===== src/rtl/t5_pkg.sv =====
// Shared definitions for the t5 barrel-pipeline writeback slice.
// Load funct3 encodings, FSM states and hart-count constants.
package t5_pkg;

    localparam int HARTW = 2;
    localparam int NHART = 4;

    localparam logic [2:0] FN3_LB  = 3'b000;
    localparam logic [2:0] FN3_LH  = 3'b001;
    localparam logic [2:0] FN3_LW  = 3'b010;
    localparam logic [2:0] FN3_LBU = 3'b100;
    localparam logic [2:0] FN3_LHU = 3'b101;

    typedef enum logic {
        ST_IDLE = 1'b0,
        ST_WAIT = 1'b1
    } state_t;

endpackage


===== src/rtl/t5_ldext.sv =====
// Load data aligner: picks the addressed byte/halfword from a word-aligned
// read and sign- or zero-extends it to XLEN.
module t5_ldext
    import t5_pkg::*;
#(
    parameter int XLEN = 32
) (
    input  logic [XLEN-1:0] ddat,
    input  logic [1:0]      off,
    input  logic [2:0]      fn3,
    output logic [XLEN-1:0] res
);

    logic [7:0]  lane [4];
    logic [7:0]  byte_sel;
    logic [15:0] half_sel;
    logic        sext;

    genvar gi;
    generate
        for (gi = 0; gi < 4; gi++) begin : g_lane
            assign lane[gi] = ddat[8*gi +: 8];
        end
    endgenerate

    assign byte_sel = lane[off];
    // Halfword loads ignore off[0]; misaligned halves are not split.
    assign half_sel = off[1] ? ddat[31:16] : ddat[15:0];
    assign sext     = ~fn3[2];

    always_comb begin
        res = ddat;
        case (fn3)
            FN3_LB, FN3_LBU: res = {{(XLEN-8){sext & byte_sel[7]}}, byte_sel};
            FN3_LH, FN3_LHU: res = {{(XLEN-16){sext & half_sel[15]}}, half_sel};
            default:         res = ddat;
        endcase
    end

endmodule


===== src/rtl/t5_wback.sv =====
// Writeback stage of the 4-hart barrel pipeline: commits ALU results in one
// cycle, parks one load until the data-memory ack, and flags blocked harts.
module t5_wback
    import t5_pkg::*;
#(
    parameter int XLEN = 32
) (
    input  logic              sclk,
    input  logic              srst,
    input  logic              xvld,
    output logic              xrdy,
    input  logic [HARTW-1:0]  xhart,
    input  logic [4:0]        xrd,
    input  logic [XLEN-1:0]   xdat,
    input  logic              xld,
    input  logic [2:0]        xfn3,
    input  logic              dack,
    input  logic [XLEN-1:0]   ddat,
    output logic              mwre,
    output logic [HARTW-1:0]  mhart,
    output logic [4:0]        rd0a,
    output logic [XLEN-1:0]   rd0d,
    output logic [NHART-1:0]  mbsy
);

    state_t state_reg, state_next;

    logic [HARTW-1:0] ld_hart_reg;
    logic [4:0]       ld_rd_reg;
    logic [1:0]       ld_off_reg;
    logic [2:0]       ld_fn3_reg;

    logic             mwre_reg;
    logic [HARTW-1:0] mhart_reg;
    logic [4:0]       rd0a_reg;
    logic [XLEN-1:0]  rd0d_reg;
    logic [NHART-1:0] mbsy_reg;

    logic             alu_take;
    logic             ld_take;
    logic             ld_done;
    logic [XLEN-1:0]  ld_ext;

    assign alu_take = (state_reg == ST_IDLE) && xvld && !xld;
    assign ld_take  = (state_reg == ST_IDLE) && xvld && xld;
    assign ld_done  = (state_reg == ST_WAIT) && dack;

    t5_ldext #(.XLEN(XLEN)) u_ldext (
        .ddat (ddat),
        .off  (ld_off_reg),
        .fn3  (ld_fn3_reg),
        .res  (ld_ext)
    );

    always_ff @(posedge sclk) begin
        if (srst) begin
            state_reg <= ST_IDLE;
        end else begin
            state_reg <= state_next;
        end
    end

    always_comb begin
        state_next = state_reg;
        case (state_reg)
            ST_IDLE: if (ld_take) state_next = ST_WAIT;
            ST_WAIT: if (dack)    state_next = ST_IDLE;
            default:              state_next = ST_IDLE;
        endcase
    end

    always_comb begin
        xrdy = (state_reg == ST_IDLE);
    end

    always_ff @(posedge sclk) begin
        if (srst) begin
            ld_hart_reg <= '0;
            ld_rd_reg   <= '0;
            ld_off_reg  <= '0;
            ld_fn3_reg  <= '0;
        end else if (ld_take) begin
            ld_hart_reg <= xhart;
            ld_rd_reg   <= xrd;
            ld_off_reg  <= xdat[1:0];
            ld_fn3_reg  <= xfn3;
        end
    end

    // Writes to x0 still update the address/data registers but never pulse mwre.
    always_ff @(posedge sclk) begin
        if (srst) begin
            mwre_reg  <= 1'b0;
            mhart_reg <= '0;
            rd0a_reg  <= '0;
            rd0d_reg  <= '0;
        end else if (alu_take) begin
            mwre_reg  <= (xrd != 5'd0);
            mhart_reg <= xhart;
            rd0a_reg  <= xrd;
            rd0d_reg  <= xdat;
        end else if (ld_done) begin
            mwre_reg  <= (ld_rd_reg != 5'd0);
            mhart_reg <= ld_hart_reg;
            rd0a_reg  <= ld_rd_reg;
            rd0d_reg  <= ld_ext;
        end else begin
            mwre_reg  <= 1'b0;
        end
    end

    genvar gi;
    generate
        for (gi = 0; gi < NHART; gi++) begin : g_mbsy
            always_ff @(posedge sclk) begin
                if (srst) begin
                    mbsy_reg[gi] <= 1'b0;
                end else if (ld_take && (xhart == HARTW'(gi))) begin
                    mbsy_reg[gi] <= 1'b1;
                end else if (ld_done && (ld_hart_reg == HARTW'(gi))) begin
                    mbsy_reg[gi] <= 1'b0;
                end
            end
        end
    endgenerate

    assign mwre  = mwre_reg;
    assign mhart = mhart_reg;
    assign rd0a  = rd0a_reg;
    assign rd0d  = rd0d_reg;
    assign mbsy  = mbsy_reg;

endmodule


===== config.mk =====
export PLATFORM = ihp-sg13g2
export DESIGN_NAME = t5_wback
export DESIGN_NICKNAME = d
export VERILOG_FILES = /design/src/rtl/t5_pkg.sv /design/src/rtl/t5_ldext.sv /design/src/rtl/t5_wback.sv
export SDC_FILE = /design/constraint.sdc
export NUM_CORES = 1
export LEC_CHECK = 0
export ABC_AREA = 1
export BUFFER_PORTS_ARGS = -buffer_cell sg13g2_buf_2
export CAP_MARGIN = 20
export CORE_MARGIN = 17
export CORE_UTILIZATION = 50
export DETAILED_ROUTE_END_ITERATION = 10
export GPL_ROUTABILITY_DRIVEN = 0
export PLACE_DENSITY = 0.78
export SLEW_MARGIN = 20
export SYNTH_ARGS = -nofsm -noshare
export SYNTH_HDL_FRONTEND = slang
export SYNTH_SLANG_ARGS = --single-unit

===== constraint.sdc =====
create_clock -name sclk -period 2 [get_ports sclk]
set_clock_uncertainty 0.15 [all_clocks]
set_input_delay 0.2 -clock sclk [delete_from_list [all_inputs] [get_ports sclk]]
set_output_delay 0.2 -clock sclk [all_outputs]
set_load 0.005 [all_outputs]

Yosys cells after proc, flatten, opt, wreduce, memory -nomap -nowiden
Cells that the tools add are included.
{"block": "word_totals", "reg_bits": 57, "in_bits": 79, "out_inout_bits": 45, "elab_cells": 77}
{"block": "classes", "n_lt_le_gt_ge": 1, "n_eq_ne": 9, "muxes": 24, "bitwise": 5, "reduce_logical": 25}
{"op": "$mux W32", "count": 2}
{"op": "$pmux W32 S2", "count": 1}
{"op": "$bmux W8 S2", "count": 1}
{"op": "$mux W16", "count": 1}
{"op": "$mux W8", "count": 2}
{"op": "$logic_and A1 B1 Y1", "count": 12}
{"op": "$mux W1", "count": 12}
{"op": "$mux W5", "count": 2}
{"op": "$reduce_bool A2 Y1", "count": 5}
{"op": "$reduce_bool A5 Y1", "count": 2}
{"op": "$eq A2 B2 Y1 const B", "count": 4}
{"op": "$eq A3 B3 Y1 const B", "count": 2}
{"op": "$eq A2 B1 Y1 const B", "count": 2}
{"op": "$logic_not A2 Y1", "count": 2}
{"op": "$mux W2", "count": 2}
{"op": "$reduce_or A2 Y1", "count": 2}
{"op": "$eq A3 B1 Y1 const B", "count": 1}
{"op": "$ge A3 B3 Y1 const B", "count": 1}
{"op": "$logic_not A3 Y1", "count": 1}
{"op": "$not A2 Y3", "count": 1}
{"op": "$and A1 B1 Y1", "count": 2}
{"op": "$not A1 Y1", "count": 2}
{"op": "$pmux W1 S2", "count": 1}
{"op": "$logic_not A1 Y1", "count": 1}

Logic depth before layout (Yosys ltp)
Gate-level depths: netlist of the first run.
{"block": "logic_depth", "depth_word": 8, "ltp_mapped": 10, "mapped_depth_nobuf": 10}

Hierarchy
Synthesis of the first run repeated with hierarchy kept, for this count alone.
{"block": "hier_totals", "hier_cells": 581, "hier_area_um2": 7348.3}
{"module": "t5_wback", "n_inst": 1, "cells_per_inst": 449, "area_each_um2": 6156.3, "seq_area_each_um2": 2792.4}
{"module": "t5_ldext", "n_inst": 1, "cells_per_inst": 132, "area_each_um2": 1192.1, "seq_area_each_um2": 0.0}

Least setup slack after synthesis of the first run
Ideal clock, no wire load.
{"block": "synth_path", "path_kind": "register to register", "startpoint": "reg ld_fn3_reg[1]", "endpoint": "reg rd0d_reg[22] (netlist: rd0d[22])", "setup_ns": 0.123, "t_arrival_ns": 0.809, "required_ns": 1.727, "slack_ns": 0.918, "path_stages_with_launch": 10, "path_buffers": 2, "path_cell_list": "dfrbpq_1 > buf_16 > nor2_2 > nand2_2 > nor2_1 > nor2_1 > nand2_1 > nand2_2 > buf_8 > a21oi_2"}
{"block": "synth_via", "elab_chain_len": 5}
{"element": "from (decl)", "line": "t5_wback.sv:31", "source": "logic [2:0] ld_fn3_reg;"}
{"element": "from (signal assigned)", "line": "t5_wback.sv:86", "source": "ld_fn3_reg <= xfn3;"}
{"element": "$eq A3 B1 Y1 (tied with other cells)", "line": "t5_ldext.sv:33", "source": "case (fn3)"}
{"element": "$reduce_or A2 Y1", "line": "t5_ldext.sv:33"}
{"element": "$pmux W32 S2 (*)", "line": "t5_ldext.sv:33"}
{"element": "$mux W32 (*)", "line": "t5_wback.sv:102", "source": "end else if (ld_done) begin"}
{"element": "$mux W32 (*)", "line": "t5_wback.sv:97", "source": "end else if (alu_take) begin"}
{"element": "to (signal assigned)", "line": "t5_wback.sv:101", "source": "rd0d_reg <= xdat;"}
{"element": "to (signal assigned)", "line": "t5_wback.sv:106", "source": "rd0d_reg <= ld_ext;"}
{"element": "to (decl)", "line": "t5_wback.sv:36", "source": "logic [XLEN-1:0] rd0d_reg;"}
Every way passes the cells marked *; elsewhere a longest branch is shown, timed or not. The select of a mux whose other input is x is not followed.
A chain may end at the register's enable or synchronous reset.

Final worst setup path of the first run
{"block": "layout_path", "startpoint": "reg ld_off_reg[1]", "endpoint": "reg rd0d_reg[16] (netlist: rd0d[16])"}
{"block": "layout_via", "elab_chain_len": 8}
{"element": "from (decl)", "line": "t5_wback.sv:30", "source": "logic [1:0] ld_off_reg;"}
{"element": "from (signal assigned)", "line": "t5_wback.sv:85", "source": "ld_off_reg <= xdat[1:0];"}
{"element": "$not A2 Y3 (not written as such)", "line": "t5_ldext.sv:26", "source": "assign byte_sel = lane[off];"}
{"element": "$bmux W8 S2", "line": "t5_ldext.sv:26"}
{"element": "$mux W8 (not written as such) (2 in series)", "line": "t5_ldext.sv:26"}
{"element": "$and A1 B1 Y1", "line": "t5_ldext.sv:34", "source": "FN3_LB, FN3_LBU: res = {{(XLEN-8){sext & byte_sel[7]}}, byte_sel};"}
{"element": "$pmux W32 S2 (*)", "line": "t5_ldext.sv:33"}
{"element": "$mux W32 (*)", "line": "t5_wback.sv:102"}
{"element": "$mux W32 (*)", "line": "t5_wback.sv:97"}
Marked as above.

==> metrics.md, run 1 <==
| Metric | Value |
|---|---|
| Port-buffer cells | `about 120` |
| Hold Fails Final Rpt | `0` |
| Die Footprint | `around 0.022 sq mm` |
| Residual DRC | `0` |
| Tapcell Cnt | `0` |
| FF+latch area | `0.00279 sq mm` |
| Max reg flops | `32` |
| Starting Density | `0.528` |
| Top fanout value on the critical path | `8` |
| Number of global-route vias before repair | `4118` |
| Vias/cell | `roughly 5.4` |
| Hold path depth | `4` |
| CP Class | `flop to flop` |
| Crit path launch type | `flop` |
| Metal4 GRT Util | `0.00351` |
| Largest net degree at the start of global routing | `17` |
| Crit end category | `flop` |
| Reg2reg start | `ld_off_reg[1]` |
| Final net count | `828` |
| Xor/xnor share of the synthesized area | `0` |
| Clock sinks | `57` |
| Worst hold path startpoint | `xdat[12]` |
| Max-capacitance violation count | `0` |
| Worst-Skew Late Latency | `~330 ps` |
| Critical path startpoint | `ld_off_reg[1]` |
| I/O pin total | `124` |
| Grt ovf | `0` |
| Wire per inst | `22.7 microns` |
| # rows | `29` |
| CTS tree | `done` |
| Final ANT Viol Nets | `0` |
| Status | `finished, violations left` |
| Synth Cell Area | `0.00664 sq mm` |
| Worst-Margin Slew | `387 ps` |
| DR pass1 iterations | `4` |
| Multi-input logic area | `0.00309 sq mm` |
| Worst flop-to-flop path endpoint | `rd0d[16]` |
| Reg power frac | `0.532` |
| Failing checks | `max-fanout violations` |
| Core Util, Final | `0.735` |
| DR vias | `4049` |
| Starting DRT DRC Count | `245` |
| RSZ-0062 raised after global routing | `false` |
| Clk pwr share | `0.305` |
| Maximum buffer depth of the clock tree | `2` |
| FF-to-FF setup slack | `160 ps` |
| Critical Path RT | `2060 ps` |
| CTS Hold Bufs | `43` |
| Clock root buffer | `buf_4` |
| Die X | `149 microns` |
| Ant. Diodes | `0` |
| Total GRT Usage | `0.107` |
| VDD IR max | `0.00498 V` |
| TritonCTS Buffers | `17` |
| Post-synthesis simple-gate area fraction | `0.240` |
| Post CTS Setup Buffer Count | `0` |
| Clk pin slew, worst setup/hold paths | `30 ps` |
| Slew Limit Fails | `0` |
| Worst Hold Endpoint | `rd0d[12]` |
| Share of cells above drive strength 1 | `0.251` |
| Core area | `0.0126 sq mm` |
| Metal2 Use GR | `0.283` |
| Global-route Metal3 utilization | `0.157` |
| Hold crit path type | `input port to flop` |
| Max-fanout violation count | `1` |
| Dpl hpwl | `12.9 mm` |
| Setup tns final | `0 ps` |
| First-pass GRT wire length | `26.7 mm` |
| Power density cells | `341 mW/mm^2` |
| DIE HEIGHT | `149 microns` |
| Part of the cycle the worst path needs | `0.921` |
| Largest family of logic cells by synthesized area | `simple AND/OR/NAND/NOR gates` |
| Ys Warns | `1` |
| # setup viols final | `0` |
| Initial antenna violation count | `0` |
| GRT Max-Usage Layer | `Metal2` |
| Synth Register Bits | `57` |
| Total Wirelength | `between 15 and 20 mm` |
| # fillers | `615` |
| Logic pwr share | `0.163` |
| Sw Ratio | `0.207` |
| Post-CTS Resized | `0` |
| Syn Area/Cell | `13.4 sq um` |
| Cell variety after synth | `28` |
| Worst Reg-to-Reg Cells | `11` |
| CTS H-tree lvls | `4` |
| Mux cell area share after synthesis | `0` |
| Fin crit period | `1840 ps` |
| Layout area overhead | `39.3%` |
| Post-synthesis cell count | `slightly below 500` |
| Crit path DAT | `1900 ps` |
| Leakage power | `~270 nW` |
| Internal power | `2.50 mW` |
| Slew HR | `0.846` |
| Post-synthesis sequential area ratio | `0.421` |
| Net Sw Power | `about 0.65 mW` |
| F_max | `0.543 GHz` |
| Compound-Gate Fraction of Synth Area | `0.226` |
| Top FF cell, synth | `dfrbpq_1` |
[synth_stat cells (2+ instances only)]
| library cell | n | share of area |
|---|---|---|
| a21oi_1 | 74 | 0.10 |
| o21ai_1 | 56 | 0.077 |
| buf_1 | 7 | 0.0077 |
| inv_4 | 2 | 0.0033 |
| nor2b_2 | 16 | 0.031 |
| and2_1 | 11 | 0.015 |
| nand2b_1 | 12 | 0.016 |
| buf_4 | 2 | 0.0044 |
| nor2b_1 | 15 | 0.021 |
| nor2_2 | 2 | 0.0033 |
| a21oi_2 | 15 | 0.033 |
| nand2_2 | 9 | 0.015 |
| a22oi_1 | 8 | 0.013 |
| dfrbpq_1 | 57 | 0.42 |
| nand3_1 | 17 | 0.023 |
| nor3_1 | 2 | 0.0027 |
| nor2_1 | 15 | 0.016 |
| buf_2 | 17 | 0.023 |
| inv_2 | 2 | 0.0022 |
| nand2_1 | 83 | 0.091 |
| inv_1 | 62 | 0.051 |
| buf_8 | 4 | 0.014 |
[cells by family after synthesis]
kind of cell           count (synthesis)
other                                  1
flip-flops                            57
buffers and inverters                 97
AO/OA/AOI/OAI                        154
AND/OR/NAND/NOR                      185
[worst max-delay path by stage]
stage / to / slack [ps] / depth (start not counted)
floorplan: rd0d[22] / 920 / 9
global placement: rd0d[30] / 360 / 9
detailed placement: rd0d[30] / 270 / 9
CTS: rd0d[16] / 200 / 11
global route: rd0d[16] / 60 / 10
finish: rd0d[16] / 160 / 11
[area by class of cell]
| class | count | share of cell area |
|---|---|---|
| multi-input cells | 339 | 0.334 |
| tie cells | 57 | 0.0447 |
| clock inverters | 7 | 0.00412 |
| flip-flops and latches | 57 | 0.302 |
| inverters | 66 | 0.0404 |
| repair buffers | 211 | 0.232 |
| clock buffers | 17 | 0.0424 |
[worst max-delay path: stages, from the launching register on]
cell and delay (ps):
dfrbpq_1 210, buf_1 140, inv_2 70, nand2_1 60
nand2_1 50, nor2_1 40, nor2_1 100, nand2_1 80
nand2_2 90, buf_1 220, a21oi_1 110, dlygate4sd3_1 400
[stage by stage]
step	setup slack (ps)	hold slack [ps]	power [mW]	area, sq um	cells
after floorplan	918	137	1.97	7040	550
after global placement	357	143	2.12	8110	687
after detailed placement	269	149	2.14	8110	687
after CTS	201	0.116	3.15	9250	754
after global routing	61.6	5.66	3.28	9250	754
final	159	14.6	3.15	9250	754
[power groups by stage]
stage	Sequential [mW]	Clock (mW)	Combinational, mW
3_5_place_dp	1.69	0	0.447
2_1_floorplan	1.68	0	0.288
3_3_place_gp	1.69	0	0.437
6_report	1.68	0.960	0.512
4_1_cts	1.68	0.975	0.504
5_1_grt	1.68	1.03	0.567
[cell usage in the layout (no fill, tap or decap), drive strengths merged]
master / instances
a221oi: 1
nand2: 92
dfrbpq: 57
tiehi: 57
o21ai: 56
a22oi: 8
and2: 11
nor2: 17
nand3: 17
inv: 73
nor4: 1
dlygate4sd3: 43
a21oi: 89
nand2b: 12
nor2b: 31
nand4: 1
nor3: 3
buf: 185
[layer usage]
layer / wire, microns / vias up
Metal1: - / 2095
Metal2: 9380 / 1836
Metal3: 7000 / 118
Metal4: 739 / 0
Metal5: 0 / -
(Power assumes the default switching activity.)
==> run 2: changes to the inputs <==
--- a/config.mk
+++ b/config.mk
@@ -9,10 +9,10 @@
 export BUFFER_PORTS_ARGS = -buffer_cell sg13g2_buf_2
 export CAP_MARGIN = 20
 export CORE_MARGIN = 17
-export CORE_UTILIZATION = 50
+export CORE_UTILIZATION = 45
 export DETAILED_ROUTE_END_ITERATION = 10
 export GPL_ROUTABILITY_DRIVEN = 0
-export PLACE_DENSITY = 0.78
+export PLACE_DENSITY = 0.71
 export SLEW_MARGIN = 20
 export SYNTH_ARGS = -nofsm -noshare
 export SYNTH_HDL_FRONTEND = slang
==> metrics.md, run 2 (synthesized netlist as in run 1, its figures left out) <==
| Metric | Value |
|---|---|
| Buf+Inv Stages, Crit Path | `4 (unchanged)` |
| Worst Hold Endpoint | `rd0d[7]` |
| Max-fanout violation count | `1 (unchanged)` |
| Port-buffer cells | `123 (unchanged)` |
| Final ANT Viol Nets | `0 (unchanged)` |
| Slew HR | `0.842 (-0.00384)` |
| Max-capacitance violation count | `0 (unchanged)` |
| Reg2reg start | `state_reg` |
| Slowest-stage cell, CP | `dlygate4sd3_1` |
| DR pass1 iterations | `4 (unchanged)` |
| CTS H-tree lvls | `4 (unchanged)` |
| Starting Density | `0.468 (-0.0595)` |
| Layout area overhead | `39.6%` |
| Crit path launch type | `flop` |
| Ant. Diodes | `0 (unchanged)` |
| Hold Fails Final Rpt | `0 (unchanged)` |
| Clock sinks | `57 (unchanged)` |
| Worst path max stage delay | `390 ps (about the same)` |
| FF-to-FF setup slack | `140 ps (-20 ps)` |
| Worst-Margin Slew | `397 ps (+9.63 ps)` |
| Crit end category | `flop` |
| CTS tree | `done` |
| # fillers | `773 (+26%)` |
| Maximum buffer depth of the clock tree | `2 (unchanged)` |
| F_max | `0.536 GHz (-1.3%)` |
| Non-filler instance count after layout | `755 (+0.13%)` |
| Crit path cell chain | `inv_2 > nand2_1 > nor2_1 > buf_2 > buf_1 > nand2b_1 > nand3_1 > a21oi_2 > dlygate4sd3_1` |
| Leakage power | `360 nW (+33%)` |
| Power density cells | `341 mW/mm^2 (+0.14%)` |
| Worst hold path startpoint | `xdat[7]` |
| Core area | `0.0142 sq mm (+13%)` |
| Clk pin slew, worst setup/hold paths | `30 ps (about the same)` |
| Slew Limit Fails | `0 (unchanged)` |
| Share of cells above drive strength 1 | `0.252 (+0.000992)` |
| Status | `finished, violations left` |
| Post-CTS Resized | `0 (unchanged)` |
| Most frequent cells in the layout | `buf_2 (126), nand2_1 (83), a21oi_1 (74)` |
| Grt ovf | `0 (unchanged)` |
| CP Class | `flop to flop` |
| # setup viols final | `0 (unchanged)` |
| I/O pin total | `124 (unchanged)` |
| Vias/cell | `5.38 (+0.11%)` |
| Dpl hpwl | `13.4 mm (+3.5%)` |
| Total GRT Usage | `0.0995 (-0.00764)` |
| Initial antenna violation count | `0 (unchanged)` |
| Starting DRT DRC Count | `210 (-14%)` |
| RSZ-0062 raised after global routing | `false` |
| Tapcell Cnt | `0 (unchanged)` |
| Worst flop-to-flop path endpoint | `rd0d[31]` |
| Worst Reg-to-Reg Cells | `9 (-2)` |
| Clock root buffer | `buf_4` |
| Worst hold margin | `10.6 ps (-4.05 ps)` |
| Hold path depth | `5 (+1)` |
| Placed cells | `687 (unchanged)` |
| DR vias | `4059 (+0.25%)` |
| Crit path DAT | `1930 ps (+30 ps)` |
| Die Footprint | `0.0242 sq mm (+8.5%)` |
| Top fanout value on the critical path | `8 (unchanged)` |
| Final net count | `829 (+0.12%)` |
| Max reg flops | `32 (unchanged)` |
| TritonCTS Buffers | `17 (unchanged)` |
| Failing checks | `max-fanout violations` |
| # rows | `31 (+6.9%)` |
| Hold crit path type | `input port to flop` |
| Residual DRC | `0 (unchanged)` |
| Kind of cell adding the most delay to the critical path | `buffers and inverters` |
| CP Depth | `9 (-2)` |
| Post CTS Setup Buffer Count | `0 (unchanged)` |
| Die X | `155 microns (+4.2%)` |
| CTS Hold Bufs | `43 (unchanged)` |
| Part of the cycle the worst path needs | `0.932 (+0.0117)` |
| VDD IR max | `0.00732 V (+47%)` |
| Total Wirelength | `17.2 mm (+0.62%)` |
| DIE HEIGHT | `155 microns (+4.2%)` |
| Fin crit period | `1860 ps (+23.4 ps)` |
| Setup tns final | `0 ps (unchanged)` |
| Critical Path RT | `2060 ps (about the same)` |
| First-pass GRT wire length | `27.1 mm (+1.5%)` |
| Largest net degree at the start of global routing | `17 (unchanged)` |
| Wire per inst | `22.8 microns (+0.49%)` |
| Commonest non-fill, non-tap cell in the layout | `buf_2` |
| Worst-Skew Late Latency | `330 ps (about the same)` |
| Number of global-route vias before repair | `4185 (+1.6%)` |
run 2: cell types whose count changed in the layout (fill, tap and decap cells not counted), sizes merged:
| cell | previous run | this run |
|---|---|---|
| dlygate4sd3 | 43 | 44 |
run 2: layout make-up:
cell class | instances | area [sq um] | area share
timing repair buffer | 212 | 2170 | 0.234
clock inverter | 7 | 38.1 | 0.00411
inverter | 66 | 374 | 0.0403
multi-input combinational | 339 | 3090 | 0.333
sequential | 57 | 2790 | 0.301
tie | 57 | 414 | 0.0447
clock buffer | 17 | 392 | 0.0423
run 2: power by group:
part | internal (mW) | switching, mW
logic | 0.242 | 0.273
clock network | 0.612 | 0.356
registers | 1.64 | 0.0319
total | 2.50 | 0.661
run 2: worst max-delay path by stage:
stage / startpoint / endpoint
3_5_place_dp: xld / rd0d[27]
3_3_place_gp: xld / rd0d[26]
4_1_cts: state_reg / rd0d[22]
6_report: state_reg / rd0d[31]
2_1_floorplan: ld_fn3_reg[1] / rd0d[22]
5_1_grt: state_reg / rd0d[31]
run 2: stage by stage:
step           setup slack (ps)  cell area (sq um)  total power, mW  utilization
6_report                    135               9260             3.16        0.654
5_1_grt                    4.68               9260             3.30        0.654
4_1_cts                     168               9250             3.17        0.652
3_3_place_gp                473               8120             2.13        0.573
3_5_place_dp                416               8120             2.14        0.573
2_1_floorplan               918               7040             1.97            -
run 2: tightest hold or removal path, cell delays in order:
cell and delay [ps]:
buf_2 60, inv_1 50, a21oi_2 60, nand2_1 40
a21oi_1 50
run 2: per-layer routing:
layer | global-route usage | vias to the layer above | wire (microns) | share of wire
Metal5 | 0 | - | 5 | 0.00029
Metal4 | 0.00830 | 2 | 985 | 0.057
Metal3 | 0.152 | 141 | 7300 | 0.42
Metal2 | 0.250 | 1814 | 8940 | 0.52
Metal1 | - | 2102 | - | -
==> run 3: changes to the inputs <==
--- a/config.mk
+++ b/config.mk
@@ -12,8 +12,9 @@
 export CORE_UTILIZATION = 45
 export DETAILED_ROUTE_END_ITERATION = 10
 export GPL_ROUTABILITY_DRIVEN = 0
-export PLACE_DENSITY = 0.71
+export PLACE_DENSITY = 0.7
 export SLEW_MARGIN = 20
 export SYNTH_ARGS = -nofsm -noshare
 export SYNTH_HDL_FRONTEND = slang
+export SYNTH_HIERARCHICAL = 1
 export SYNTH_SLANG_ARGS = --single-unit
==> metrics.md, run 3 <==
| Metric | Value |
|---|---|
| Max layer used | `Metal4` |
| Layout area overhead | `27.4%` |
| RSZ-0062 raised after global routing | `false` |
| TritonCTS Buffers | `17 (unchanged)` |
| Power density cells | `333 mW/mm^2 (-2.3%)` |
| Die X | `162 microns (+4.1%)` |
| Sw Ratio | `0.214 (+0.00494)` |
| Synth Register Bits | `57 (unchanged)` |
| Logic pwr share | `0.152 (-0.011)` |
| Count leader, synth | `nand3_1` |
| Most frequent cells in the layout | `nand3_1 (151), buf_2 (123), nand2_1 (109)` |
| Reg power frac | `0.535 (+0.004)` |
| Xor/xnor share of the synthesized area | `0 (unchanged)` |
| Crit end category | `flop` |
| Top fanout value on the critical path | `7 (-1)` |
| Ys Warns | `4 (+3)` |
| Worst-Margin Slew | `339 ps (-57.6 ps)` |
| Max-fanout violation count | `1 (unchanged)` |
| Hold Fails Final Rpt | `0 (unchanged)` |
| Part of the cycle the worst path needs | `0.787 (-0.146)` |
| Number of global-route vias before repair | `4592 (+9.7%)` |
| Leakage power | `452 nW (+26%)` |
| Maximum buffer depth of the clock tree | `2 (unchanged)` |
| Post CTS Setup Buffer Count | `0 (unchanged)` |
| VDD IR max | `0.0102 V (+39%)` |
| Post-synthesis cell count | `581 (+18%)` |
| Clock sinks | `57 (unchanged)` |
| Residual DRC | `0 (unchanged)` |
| Failing checks | `max-fanout violations` |
| Cell accounting for the most synthesized area | `dfrbpq_1` |
| Largest family of logic cells by synthesized area | `simple AND/OR/NAND/NOR gates` |
| CTS H-tree lvls | `4 (unchanged)` |
| Starting Density | `0.463 (-0.00500)` |
| Mux cell area share after synthesis | `0.00247 (+0.00247)` |
| Metal2 Wirelength | `9.30 mm (+4.0%)` |
| Net Sw Power | `0.668 mW (+1.1%)` |
| Worst-Skew Late Latency | `330 ps (about the same)` |
| Max reg flops | `32 (unchanged)` |
| F_max | `0.636 GHz (+19%)` |
| DR vias | `4422 (+8.9%)` |
| Clk pwr share | `0.312 (+0.005)` |
| Synth area leaders | `dfrbpq_1 (38%), nand3_1 (19%), nand2_1 (11%)` |
| Clock root buffer | `buf_4` |
| Commonest non-fill, non-tap cell in the layout | `nand3_1` |
| Worst path max stage delay | `310 ps (-80 ps)` |
| Total Wirelength | `18.2 mm (+5.4%)` |
| DR WL Metal3 | `8.29 mm (+14%)` |
| Buf+Inv Stages, Crit Path | `2 (-2)` |
| Post-route cell area | `0.00936 sq mm (+1.1%)` |
| First-pass GRT wire length | `28.9 mm (+6.6%)` |
| # setup viols final | `0 (unchanged)` |
| Vias/cell | `5.41 (+0.55%)` |
| Fin crit period | `1570 ps (-291 ps)` |
| Share of cells above drive strength 1 | `0.185 (-0.0671)` |
| DIE HEIGHT | `162 microns (+4.1%)` |
| Final net count | `892 (+7.6%)` |
| Die Footprint | `0.0262 sq mm (+8.3%)` |
| # fillers | `934 (+21%)` |
| Total GRT Usage | `0.0972 (-0.00231)` |
| Crit path launch type | `flop` |
| Final ANT Viol Nets | `0 (unchanged)` |
| Synth Cell Area | `0.00735 sq mm (+11%)` |
| Cell variety after synth | `25 (-11%)` |
| Crit path cell chain | `inv_1 > nand2_1 > nand3_1 > nand4_1 > buf_1 > nand3_1 > nand3_1 > nand2_1 > nand2_1 > a21oi_1` |
| Critical Path RT | `2050 ps (about the same)` |
| Tapcell Cnt | `0 (unchanged)` |
| CP Class | `flop to flop` |
| # rows | `33 (+6.5%)` |
| Largest net degree at the start of global routing | `17 (unchanged)` |
| I/O pin total | `124 (unchanged)` |
| Ant. Diodes | `0 (unchanged)` |
| Area after DPL | `0.00867 sq mm (+6.8%)` |
| Compound-Gate Fraction of Synth Area | `0.0785 (-0.147)` |
| Slew HR | `0.865 (+0.0230)` |
| Grt ovf | `0 (unchanged)` |
| Dpl hpwl | `14.9 mm (+11%)` |
| Crit path DAT | `1620 ps (-310 ps)` |
| Hold crit path type | `input port to flop` |
| CTS Hold Bufs | `15 (-65%)` |
| Max-capacitance violation count | `0 (unchanged)` |
| Post-CTS Resized | `0 (unchanged)` |
| Syn Area/Cell | `12.6 sq um (-5.8%)` |
| Kind of cell adding the most delay to the critical path | `simple AND/OR/NAND/NOR gates` |
| Post-synth top area share | `0.380 (-0.0409)` |
| Commonest cells in the netlist | `nand3_1 (151), nand2_1 (109), dfrbpq_1 (57)` |
| Starting DRT DRC Count | `244 (+16%)` |
| Top FF cell, synth | `dfrbpq_1` |
| Metal4 wire len | `565 microns (-43%)` |
| Slew Limit Fails | `0 (unchanged)` |
| DR pass1 iterations | `4 (unchanged)` |
| Port-buffer cells | `123 (unchanged)` |
| Clk pin slew, worst setup/hold paths | `30 ps (about the same)` |
| CTS tree | `done` |
| Wire per inst | `22.2 microns (-2.7%)` |
| Setup tns final | `0 ps (unchanged)` |
| Core area | `0.0159 sq mm (+12%)` |
| Initial antenna violation count | `0 (unchanged)` |
| Internal power | `2.45 mW (-1.8%)` |
| Post-synthesis sequential area ratio | `0.380 (-0.0409)` |
| Slowest-stage cell, CP | `nand4_1` |
| Post-synthesis simple-gate area fraction | `0.400 (+0.160)` |
| Status | `finished, violations left` |
==> run 3: cell types whose count changed after synthesis, sizes merged, moves of 15 or more <==
cell / delta
nand3: +134
o21ai: -42
a21oi: -40
nor2: +31
nor2b: -27
nand2: +20
buf: +17
nor3: +15
==> run 3: area by class of cell <==
type                    instances  area [sq um]  area share
inverters                      57           332      0.0355
clock buffers                  17           392      0.0419
flip-flops and latches         57          2790       0.298
clock inverters                 7          38.1     0.00407
multi-input cells             417          3530       0.377
tie cells                      57           414      0.0442
repair buffers                206          1860       0.199
==> run 3: power groups by stage <==
stage          Clock, mW  Combinational (mW)  Sequential [mW]
5_1_grt             1.06               0.535             1.68
6_report           0.975               0.475             1.67
3_5_place_dp           0               0.450             1.69
3_3_place_gp           0               0.444             1.68
4_1_cts            0.994               0.470             1.67
2_1_floorplan          0               0.297             1.68
==> run 3: final timing paths <==
| path | startpoint | to | slack, ps | cells past startpoint |
|---|---|---|---|---|
| min | xdat[27] | rd0d[27] | 10 | 5 |
| max reg2reg | ld_off_reg[0] | rd0d[8] | 430 | 10 |
| max | ld_off_reg[0] | rd0d[8] | 430 | 10 |
| min reg2reg | rd0d[16] | rd0d[16] | 160 | 2 |
==> run 3: logic make-up (layout without fill, tap and decap cells) <==
family | Yosys count | in the layout
flip-flops | 57 | 57
AO/OA/AOI/OAI | 63 | 63
AND/OR/NAND/NOR | 353 | 353
other | 1 | 57
multiplexers | 1 | 1
buffers and inverters | 106 | 287
==> run 3: worst min-delay path: stages <==
cell and delay [ps]:
buf_2 60, inv_1 30, nand3_1 70, nand2_1 50, a21oi_1 50
==> run 3: routing by layer <==
layer   vias to the layer above  track usage
Metal2                     1957        0.243
Metal1                     2354            -
Metal5                        -            0
Metal3                      111        0.155
Metal4                        0            0
==> run 3: stage by stage <==
stage          power, mW  setup slack, ps  hold slack, ps  utilization  std cells
2_1_floorplan       1.98              759             135            -        637
3_3_place_gp        2.13              514             151        0.546        778
3_5_place_dp        2.14              473             153        0.546        778
4_1_cts             3.13              450            1.23        0.589        817
5_1_grt             3.27              275            7.34        0.590        818
6_report            3.12              427            14.8        0.590        818
